`config.mk`:
```
export PLATFORM = ihp-sg13g2
export DESIGN_NAME = fsm_dispatch
export DESIGN_NICKNAME = d
export VERILOG_FILES = /design/src/rtl/fsm_dispatch.sv
export SDC_FILE = /design/constraint.sdc
export NUM_CORES = 1
export LEC_CHECK = 0
export ABC_AREA = 1
export ABC_CLOCK_PERIOD_IN_PS = 1300
export BUFFER_PORTS_ARGS = -buffer_cell sg13g2_buf_2
export CAP_MARGIN = 25
export CORE_MARGIN = 20
export CORE_UTILIZATION = 51
export CTS_CLUSTER_DIAMETER = 200
export CTS_CLUSTER_SIZE = 4
export DETAILED_ROUTE_END_ITERATION = 8
export PLACE_DENSITY = 0.81
export SETUP_SLACK_MARGIN = 0.05
export SLEW_MARGIN = 20
export SYNTH_ARGS = -nofsm -noshare
export SYNTH_HDL_FRONTEND = slang
export SYNTH_SLANG_ARGS = --single-unit
```
`constraint.sdc`:
```
create_clock -name clk -period 1.3 [get_ports clk]
set_clock_uncertainty 0.05 [all_clocks]
set_input_delay 0.13 -clock clk [delete_from_list [all_inputs] [get_ports clk]]
set_output_delay 0.13 -clock clk [all_outputs]
set_load 0.005 [all_outputs]
```
`src/rtl/fsm_dispatch.sv`:
```
`default_nettype none
// ============================================================================
//  Module   : fsm_dispatch
//  Purpose  : Routes tagged bytes from the input FIFO to the varint or raw FIFO,
//             stamping each byte with a per-field index. Optional statistics
//             counters are enabled by defining FSM_DISPATCH_STATS_EN.
//  Revision : 1.0 - initial release
// ============================================================================
module fsm_dispatch #(
    parameter int DATA_W  = 8,
    parameter int INDEX_W = 10
) (
    input  logic               clk,
    input  logic               reset_n,
    input  logic               in_fifo_empty,
    input  logic [DATA_W+1:0]  in_fifo_q,
    output logic               in_fifo_pop,
    input  logic               varint_fifo_full,
    output logic               varint_fifo_clr,
    output logic               varint_fifo_push,
    output logic [INDEX_W-1:0] varint_index_d,
    output logic [DATA_W-1:0]  varint_data_d,
    input  logic               raw_data_fifo_full,
    output logic               raw_data_fifo_clr,
    output logic               raw_data_fifo_push,
    output logic [INDEX_W-1:0] raw_data_index_d,
    output logic [DATA_W-1:0]  raw_data_d,
`ifdef FSM_DISPATCH_STATS_EN
    output logic [15:0]        field_count,
    output logic [15:0]        stall_count,
`endif
    output logic               kind_err
);

    typedef enum logic [7:0] {
        ST_INIT       = 8'b0000_0001,
        ST_WAIT_DATA  = 8'b0000_0010,
        ST_V_PUSH     = 8'b0000_0100,
        ST_V_PUSH_INC = 8'b0000_1000,
        ST_R_PUSH     = 8'b0001_0000,
        ST_R_PUSH_INC = 8'b0010_0000,
        ST_DST_FULL   = 8'b0100_0000,
        ST_ERR        = 8'b1000_0000
    } state_t;

    state_t               state_q, state_d;
    logic [INDEX_W-1:0]   index_q, index_d;
    logic                 field_open_q, field_open_d;
    logic                 cur_kind_q, cur_kind_d;

    logic                 w_kind;
    logic                 w_end;
    logic [DATA_W-1:0]    w_data;
    logic                 w_dst_full;
    state_t               w_push_state;
    logic                 w_pop;
    logic                 w_vpush;
    logic                 w_rpush;
    logic                 w_clr;
    logic                 w_kerr;

    assign w_kind     = in_fifo_q[DATA_W+1];
    assign w_end      = in_fifo_q[DATA_W];
    assign w_data     = in_fifo_q[DATA_W-1:0];
    assign w_dst_full = w_kind ? raw_data_fifo_full : varint_fifo_full;

    always_comb begin
        w_push_state = ST_V_PUSH;
        case ({w_kind, w_end})
            2'b00:   w_push_state = ST_V_PUSH;
            2'b01:   w_push_state = ST_V_PUSH_INC;
            2'b10:   w_push_state = ST_R_PUSH;
            default: w_push_state = ST_R_PUSH_INC;
        endcase
    end

    always_comb begin
        state_d      = state_q;
        index_d      = index_q;
        field_open_d = field_open_q;
        cur_kind_d   = cur_kind_q;
        w_pop        = 1'b0;
        w_vpush      = 1'b0;
        w_rpush      = 1'b0;
        w_clr        = 1'b0;
        w_kerr       = 1'b0;
        case (state_q)
            ST_INIT: begin
                w_clr        = 1'b1;
                index_d      = '0;
                field_open_d = 1'b0;
                cur_kind_d   = 1'b0;
                state_d      = ST_WAIT_DATA;
            end
            ST_WAIT_DATA: begin
                if (!in_fifo_empty) begin
                    // A kind change inside an open field wins over back-pressure.
                    if (field_open_q && (w_kind != cur_kind_q)) begin
                        state_d = ST_ERR;
                    end else if (w_dst_full) begin
                        state_d = ST_DST_FULL;
                    end else begin
                        state_d = w_push_state;
                    end
                end
            end
            ST_V_PUSH, ST_V_PUSH_INC, ST_R_PUSH, ST_R_PUSH_INC: begin
                w_vpush      = (state_q == ST_V_PUSH) || (state_q == ST_V_PUSH_INC);
                w_rpush      = (state_q == ST_R_PUSH) || (state_q == ST_R_PUSH_INC);
                w_pop        = 1'b1;
                field_open_d = ~w_end;
                cur_kind_d   = w_kind;
                if ((state_q == ST_V_PUSH_INC) || (state_q == ST_R_PUSH_INC)) begin
                    index_d = index_q + INDEX_W'(1);
                end
                state_d = ST_WAIT_DATA;
            end
            ST_DST_FULL: begin
                // The held byte selects which FIFO we are waiting on.
                if (!w_dst_full) begin
                    state_d = w_push_state;
                end
            end
            ST_ERR: begin
                w_kerr  = 1'b1;
                state_d = ST_INIT;
            end
            default: begin
                state_d = ST_INIT;
            end
        endcase
    end

    always_ff @(posedge clk or negedge reset_n) begin
        if (!reset_n) begin
            state_q      <= ST_INIT;
            index_q      <= '0;
            field_open_q <= 1'b0;
            cur_kind_q   <= 1'b0;
        end else begin
            state_q      <= state_d;
            index_q      <= index_d;
            field_open_q <= field_open_d;
            cur_kind_q   <= cur_kind_d;
        end
    end

    // Outputs are forced low while reset is held so INIT does not clear early.
    assign in_fifo_pop        = w_pop   & reset_n;
    assign varint_fifo_push   = w_vpush & reset_n;
    assign raw_data_fifo_push = w_rpush & reset_n;
    assign varint_fifo_clr    = w_clr   & reset_n;
    assign raw_data_fifo_clr  = w_clr   & reset_n;
    assign kind_err           = w_kerr  & reset_n;
    assign varint_index_d     = varint_fifo_push   ? index_q : '0;
    assign varint_data_d      = varint_fifo_push   ? w_data  : '0;
    assign raw_data_index_d   = raw_data_fifo_push ? index_q : '0;
    assign raw_data_d         = raw_data_fifo_push ? w_data  : '0;

`ifdef FSM_DISPATCH_STATS_EN
    logic [15:0] field_count_q, field_count_d;
    logic [15:0] stall_count_q, stall_count_d;

    always_comb begin
        field_count_d = field_count_q;
        stall_count_d = stall_count_q;
        if (state_q == ST_INIT) begin
            field_count_d = '0;
            stall_count_d = '0;
        end else begin
            if (((state_q == ST_V_PUSH_INC) || (state_q == ST_R_PUSH_INC))
                && (field_count_q != 16'hFFFF)) begin
                field_count_d = field_count_q + 16'd1;
            end
            if ((state_q == ST_DST_FULL) && (stall_count_q != 16'hFFFF)) begin
                stall_count_d = stall_count_q + 16'd1;
            end
        end
    end

    always_ff @(posedge clk or negedge reset_n) begin
        if (!reset_n) begin
            field_count_q <= '0;
            stall_count_q <= '0;
        end else begin
            field_count_q <= field_count_d;
            stall_count_q <= stall_count_d;
        end
    end

    assign field_count = field_count_q;
    assign stall_count = stall_count_q;
`else
`endif

endmodule
`default_nettype wire

```
==> results of run 1 <==
## what timing repair did
action	4_1_cts	5_1_grt
setup endpoints to repair	36	58
gates resized for setup	20	55
setup buffers	16	21
hold buffers	0	0
pin swaps	4	14
## state kept, by name (all words and copies together) (netlist names)
signal        flops
index_q          10
state_q           8
cur_kind_q        1
field_open_q      1
## path summary, 6_finish.rpt
kind / startpoint / to / cells after the start
setup / recovery: state_q[6] / raw_data_d[0] / 10
hold / removal: in_fifo_q[8] / field_open_q / 2
setup reg to reg: state_q[6] / index_q[4] / 12
hold reg to reg: field_open_q / field_open_q / 2
max in group asynchronous: reset_n / state_q[0] / 3
min in group asynchronous: reset_n / index_q[5] / 2
## kinds of logic after synthesis
family / synth area share [%]
compound gates: 5.470
xor+xnor: 3.501
simple gates: 41.58
flops: 39.39
buf+inv: 10.07
## worst register-to-register path, stage by stage, from the launching register on
cell      delay, ps
dfrbpq_1        190
nor2_2           80
buf_2            90
buf_1            60
buf_2            60
buf_2            60
nand3_1          80
nand2_2          70
nand2_2          60
nand2_2          70
buf_8           100
nand2_2          40
o21ai_1          40
## cell usage in the layout, fill, tap and decap left out, types with 2 or more instances in the layout
master and instances:
buf_4 6, buf_2 60, dfrbpq_1 14, xnor2_1 5, nand3_1 12, nor2_1 18
inv_1 30, nor2b_2 3, nor3_1 3, nor2_2 39, nor3_2 2, nand2_2 15
nand2_1 23, inv_2 2, a21oi_1 4, o21ai_1 11, inv_4 2, buf_1 27
buf_8 7, nand2b_1 4, nor2b_1 5, dfrbpq_2 6
## layer usage
| metal | up-vias | share of wire, % | GRT usage, % |
|---|---|---|---|
| Metal4 | 0 | 1.8 | 0 |
| Metal3 | 25 | 40 | 9.897 |
| Metal2 | 661 | 58 | 17.10 |
| Metal5 | - | 0 | 0 |
| Metal1 | 835 | - | - |
## report_power, final
part	switching [uW]	total (uW)	internal (uW)
Sequential	28.7	960	931
Combinational	351	667	316
Clock	139	281	141
Total	518	1910	1390
## through the flow
stage | setup TNS [ps] | power (uW)
final | -225.2 | 1907
after global routing | -3837 | 2007
after CTS | 0 | 1710
after detailed placement | 0 | 1389
after global placement | 0 | 1378
after floorplan | 0 | 1279
## layout make-up
type | count | area, um2
clock buffers | 5 | 72.58
fillers | 186 | 816.5
inverters | 34 | 199.6
multi-input cells | 148 | 1428
flip-flops and latches | 20 | 990.7
repair buffers | 96 | 965.3
==> run metrics, run 1 <==
status finished with violations; failing checks negative setup slack; crit share post-route 102.5%; CTS Sinks 20; worst-margin pin slew 220.5 ps; Worst setup SP type flip-flop; WP data required 1120 ps; DIE AREA 0.01206 mm2; ant diodes 0; commonest cells in the netlist nor2_1 (54), inv_1 (31), nand2_1 (30); Pleak 0.08087 uW; Setup CP Type reg -> out; First DRT Iteration DRCs 75; port bufs 56; Post-Route WL 6112 um; Layout area overhead 46.97%; Nets 320; fin. max-slew vios 0; max-fanout violation count 0; wire per inst 20.17 um; Pwr Density 521.6 mW/mm2; Post-Layout Cell Count 303; Final min period 1332 ps; remaining antenna violation count 0; most common cell in the netlist nor2_1; Fin. Hold Viols 0; # rows 17; Total GRT Usage 6.516%; vias in the first global route 1416; yosys warns 1; Buf/Inv on CP 4; Placer Congestion 0.5638; Finished Cell Area 0.003656 mm2; Max rail drop VDD 10010 uV; Setup Viol. Count Final 24; DR WL Metal3 2429 um; share of layout cells above drive strength 1 47.19%; Synth area leaders dfrbpq_1 (39%), nor2_1 (16%), nand2_1 (8.8%), inv_1 (6.8%), nand3_1 (4.4%); max_cap viols 0; Tap Count 0; Post-synth top flop dfrbpq_1; Yosys cell types 23; RSZ-0062 raised after global routing true; top cell type's share of synthesized area 39.39%; DIE WIDTH 109.8 um; grt ovf 0; max_slew headroom 91.21%; TritonRoute pass-1 iters 4; Hold WS 60.96 ps; post-synthesis instance area 0.002488 mm2; delay of the slowest critical-path stage 190 ps; Initial Util 55.62%; Worst Slack Setup Final -32.07 ps; largest net degree at the start of global routing 9; CTS tree built; Skew-Pair Late Insertion Delay 190 ps; CTS root buffer buf_4; Worst Path Arrival 1150 ps; wire length on Metal4 113 um; I/O Pins 57; DIE HEIGHT 109.8 um; critical-path cell list nor2_2 > buf_2 > nand2_2 > nor2_2 > nand2_2 > nor2_2 > inv_4 > buf_1 > nor2_1 > buf_2; worst-path maximum fanout 7; via count 1521; Cell Area, Placed 0.003035 mm2; final core utilization 81.74%; initial antenna violation count 0; crit-path leading delay family simple AND/OR/NAND/NOR gates; Slowest-stage cell, CP dfrbpq_1; first-pass GRT wire length 8985 um; CP Capture Type output port; CTS Buf Count 5; post-synth top area cell dfrbpq_1; Post-Place Setup Slack 91.49 ps; H-tree levels 2; Bufs on Longest Clock Path 2; Fmax 0.7507 GHz; Detail Placement HPWL 4396 um; drc violations 0; clock-pin slew on the worst setup and hold paths 40 ps; core area 0.004473 mm2; register area share after synthesis 39.39%; Cell Count Post-Placement 270; Syn Nets 221; WL Metal2 3568 um; Synth Area per Inst 12.08 um2; Post-Synthesis Cells 206; Avg Vias per Cell 5.020; Hold Path Class in -> reg; reg-to-reg setup timing slack 130 ps; number of synthesized register bits 20; most used cell, CP nor2_2
Power figures use the tool's default switching activity.
==> run 2, diff against run 1 <==
--- a/config.mk
+++ b/config.mk
@@ -15,7 +15,7 @@
 export CTS_CLUSTER_SIZE = 4
 export DETAILED_ROUTE_END_ITERATION = 8
 export PLACE_DENSITY = 0.81
-export SETUP_SLACK_MARGIN = 0.05
+export SETUP_SLACK_MARGIN = 0.1
 export SLEW_MARGIN = 20
 export SYNTH_ARGS = -nofsm -noshare
 export SYNTH_HDL_FRONTEND = slang
==> run 2 against run 1 <==
The run still ends with negative setup slack unresolved. Combinational power grew 15%. Global-route usage grew 0.068 points. Critical path depth grew 4. Cell count grew 4.3%. Count of clock-buffer cells in the layout is the same. Via count grew 7.9%.
==> run metrics, run 2 (same netlist as run 1, synthesis figures left out) <==
CTS tree built; Nets 333; WP data required 1300 ps; delay of the slowest critical-path stage 190 ps; first-pass GRT wire length 9086 um; CTS Sinks 20; Placer Congestion 0.5638; cell count along the critical path 14; Detail Placement HPWL 4396 um; status finished with violations; Slowest-stage cell, CP dfrbpq_1; DR WL Metal3 2708 um; failing checks negative setup slack; Hold WS 68.05 ps; Hold Path Class in -> reg; Buf/Inv on CP 7; GR peak layer Metal2; vias in the first global route 1437; CTS root buffer buf_4; Post-Route WL 6901 um; drc violations 0; fill count 170; max_slew headroom 91.49%; max-fanout violation count 0; worst r2r path cells 14; DIE AREA 0.01206 mm2; I/O Pins 57; Worst Path Arrival 1370 ps; wire length on Metal4 233 um; TritonRoute pass-1 iters 4; Final min period 1365 ps; Layout area overhead 52.22%; # rows 17; Setup Total Neg Slack -1268 ps; Pwr Density 530.9 mW/mm2; remaining antenna violation count 0; Metal3 usage 9.867%; largest net degree at the start of global routing 9; hold path depth 2; grt ovf 0; top flop regs index_q x10, state_q x8; Initial Util 55.62%; commonest non-fill, non-tap cells in the layout buf_2 (67), nor2_2 (37), buf_1 (34), inv_1 (30), nand2_2 (24); First DRT Iteration DRCs 117; Avg Vias per Cell 5.193; Setup Viol. Count Final 47; WL Metal2 3958 um; core area 0.004473 mm2; Bufs on Longest Clock Path 2; Total GRT Usage 6.584%; Skew-Pair Late Insertion Delay 180 ps; Fin. Hold Viols 0; crit share post-route 105.0%; initial antenna violation count 0; most used cell, CP nand2_2; Pleak 0.07674 uW; Biggest register index_q; port bufs 56; DIE HEIGHT 109.8 um; share of layout cells above drive strength 1 49.68%; RSZ-0062 raised after global routing true; Tap Count 0; Max rail drop VDD 9182 uV; max_cap viols 0; Power Total 2010 uW; clock-pin slew on the worst setup and hold paths 40 ps; register area 988.8 um2; Multi-input gate area 0.001470 mm2; CP Capture Type flip-flop; via count 1641; Worst Slack Setup Final -65.00 ps; Fmax 0.7326 GHz; commonest non-fill, non-tap cell in the layout buf_2; H-tree levels 2; wire per inst 21.84 um; ant diodes 0; Hold Buf Count CTS 0; DIE WIDTH 109.8 um; fin. max-slew vios 0; final core utilization 84.67%; Metal2 Resource Use GR 17.46%; Worst setup SP type flip-flop; critical-path cell list nor2_2 > buf_2 > buf_1 > buf_1 > buf_2 > buf_2 > buf_1 > nand3_1 > nand2_2 > nand2_2 > nand2_2 > buf_8 > nand2_2 > o21ai_1; crit-path leading delay family buffers and inverters; worst-margin pin slew 213.4 ps; CTS Buf Count 5; max reg flops 10; GR Util Metal4 0%; worst-path maximum fanout 8; Setup CP Type reg -> reg
run 2: cell types whose count changed in the layout (fill, tap and decap cells not counted):
cell      change
buf_8         -1
nand2_1       -9
dfrbpq_2      -1
nor4_1        -1
nand2_2       +9
nor2_2        -2
a21oi_2       +1
nor4_2        +1
nor2_1        +2
a21oi_1       -1
buf_2         +7
buf_1         +7
dfrbpq_1      +1
run 2: stage by stage:
stage	area, um2	worst slack, ps	std cells
final	3787	-65.00	316
after global routing	3787	-167.1	316
after CTS	3357	-2.021	291
after detailed placement	3035	91.49	270
after global placement	3035	93.54	270
after floorplan	2488	249.0	206
run 2: final cells by class:
class / instances / area share, %
clock buffer: 5 / 1.917
inverter: 34 / 5.271
multi-input combinational: 148 / 38.81
sequential: 20 / 26.11
timing repair buffer: 109 / 27.89
run 2: timing repair:
item	in CTS	in global routing
pin swaps	4	15
gates resized for setup	29	59
endpoints found under the hold margin	0	0
setup buffers	16	25
endpoints found under the setup margin	39	58
run 2: final timing paths:
check | from | end | slack (ps)
min | in_fifo_q[8] | field_open_q | 70
min in group asynchronous | reset_n | index_q[5] | 310
min reg2reg | field_open_q | field_open_q | 250
max | state_q[6] | index_q[4] | -60
max in group asynchronous | reset_n | state_q[5] | 570
max reg2reg | state_q[6] | index_q[4] | -60
run 2: routing by layer:
metal / part of all wire, % / up-vias
Metal4: 3.4 / 0
Metal3: 39 / 46
Metal2: 57 / 729
Metal5: 0 / -
Metal1: - / 866
run 2: report_power, final:
group | switching [uW] | total [uW] | internal [uW]
registers | 31.2 | 961 | 930
logic | 412 | 767 | 355
clock network | 140 | 282 | 142
==> run 3, diff against run 2 <==
--- a/config.mk
+++ b/config.mk
@@ -15,7 +15,6 @@
 export CTS_CLUSTER_SIZE = 4
 export DETAILED_ROUTE_END_ITERATION = 8
 export PLACE_DENSITY = 0.81
-export SETUP_SLACK_MARGIN = 0.1
 export SLEW_MARGIN = 20
 export SYNTH_ARGS = -nofsm -noshare
 export SYNTH_HDL_FRONTEND = slang
==> run 3 against run 2 <==
The flow still finishes with violations (negative setup slack). Die area unchanged. Count of clock-buffer cells in the layout unchanged. Sequential power about the same. Setup slack worse by 3.5 ps. Clock power about the same. Fmax down 0.25%. Critical endpoint is now raw_data_index_d[8]. Largest cell class unchanged. Largest power group unchanged. Highest routed layer unchanged.
==> run metrics, run 3 (same netlist as run 1, synthesis figures left out) <==
Final min period 1368 ps; Worst setup SP type flip-flop; CTS tree built; commonest non-fill, non-tap cells in the layout buf_2 (57), nor2_2 (41), buf_1 (37), inv_1 (30), nand2_1 (25); initial antenna violation count 0; wire per inst 21.81 um; most used cell, CP nor2_2; RSZ-0062 raised after global routing true; Tap Count 0; Detail Placement HPWL 4396 um; Hold Path Class in -> reg; Cell Area, Placed 0.003035 mm2; Layout area overhead 49.31%; max reg flops 10; Skew-Pair Late Insertion Delay 190 ps; Pleak 0.07812 uW; Initial Util 55.62%; Hold WS 63.09 ps; DIE WIDTH 109.8 um; TritonRoute pass-1 iters 4; delay of the slowest critical-path stage 190 ps; Placer Congestion 0.5638; first-pass GRT wire length 8870 um; max_cap viols 0; CTS Buf Count 5; via count 1631; status finished with violations; ant diodes 0; H-tree levels 2; Fmax 0.7308 GHz; CP Capture Type output port; Buf/Inv on CP 4; Setup Total Neg Slack -1466 ps; worst r2r path cells 8; critical-path cell list nor2_2 > buf_2 > nand2_2 > nor2_2 > nand2_2 > nor2_2 > inv_4 > buf_1 > nor2_2 > buf_2; Biggest register index_q; Worst Path Arrival 1190 ps; Setup CP Type reg -> out; max_slew headroom 88.40%; Post-Place Setup Slack 91.49 ps; fin. max-slew vios 0; share of layout cells above drive strength 1 44.98%; port bufs 56; First DRT Iteration DRCs 105; Fin. Hold Viols 0; I/O Pins 57; CTS root buffer buf_4; Max rail drop VDD 7818 uV; Hold Buf Count CTS 0; Worst Slack Setup Final -68.45 ps; worst-margin pin slew 290.9 ps; remaining antenna violation count 0; Slowest-stage cell, CP dfrbpq_1; DIE HEIGHT 109.8 um; grt ovf 0; Avg Vias per Cell 5.278; Total GRT Usage 6.448%; crit share post-route 105.3%; top flop regs index_q x10, state_q x8; failing checks negative setup slack; Bufs on Longest Clock Path 2; clock-pin slew on the worst setup and hold paths 40 ps; vias in the first global route 1428; Power Total 1891 uW; DIE AREA 0.01206 mm2; cell count along the critical path 10; core area 0.004473 mm2; worst-path maximum fanout 7; largest net degree at the start of global routing 9; CTS Sinks 20; max-fanout violation count 0; Nets 326; commonest non-fill, non-tap cell in the layout buf_2; Post-Route WL 6739 um; drc violations 0; # rows 17; WP data required 1120 ps; hold path depth 2; Setup Viol. Count Final 36; Finished Cell Area 0.003714 mm2; Pwr Density 509.2 mW/mm2; fill count 179; crit-path leading delay family simple AND/OR/NAND/NOR gates
[run 3: changes by cell type in the layout (fill, tap and decap cells not counted), moves of 3 or more]
cell | before | now
nand2_1 | 14 | 25
nor2_1 | 20 | 16
buf_1 | 34 | 37
nand2_2 | 24 | 13
nor2_2 | 37 | 41
buf_2 | 67 | 57
[run 3: area by class of cell]
class | instances | area [um2] | share of cell area [%]
multi-input combinational | 148 | 1435 | 38.64
clock buffer | 5 | 72.58 | 1.954
inverter | 34 | 199.6 | 5.374
sequential | 20 | 988.8 | 26.62
timing repair buffer | 102 | 1018 | 27.41
[run 3: what timing repair did]
| action | CTS | global route |
|---|---|---|
| setup buffers | 15 | 23 |
| endpoints found under the setup margin | 29 | 50 |
| resized for setup | 9 | 64 |
| pin swaps | 4 | 7 |
[run 3: power by group]
group / switching [uW] / internal [uW]
combinational: 353 / 293
clock: 141 / 142
sequential: 32.2 / 930
total: 526 / 1370
[run 3: final timing paths]
| check | from | endpoint | slack (ps) |
|---|---|---|---|
| setup / recovery | state_q[6] | raw_data_index_d[8] | -70 |
| hold / removal | in_fifo_q[8] | field_open_q | 60 |
| setup reg to reg | state_q[3] | state_q[2] | 30 |
| hold reg to reg | field_open_q | field_open_q | 260 |
| max in group asynchronous | reset_n | state_q[5] | 580 |
| min in group asynchronous | reset_n | index_q[5] | 300 |
[run 3: per-layer routing]
| layer | GRT usage (%) | up-vias | wire length [um] |
|---|---|---|---|
| Metal5 | 0 | - | 0 |
| Metal4 | 0 | 0 | 187 |
| Metal3 | 9.897 | 43 | 2689 |
| Metal2 | 16.79 | 740 | 3863 |
| Metal1 | - | 848 | - |
[run 3: stage by stage]
| stage | instances | util (%) |
|---|---|---|
| after CTS | 290 | 72.86 |
| final | 309 | 83.04 |
| after detailed placement | 270 | 67.87 |
| after global routing | 309 | 83.04 |
| after global placement | 270 | 67.87 |
| after floorplan | 206 | - |
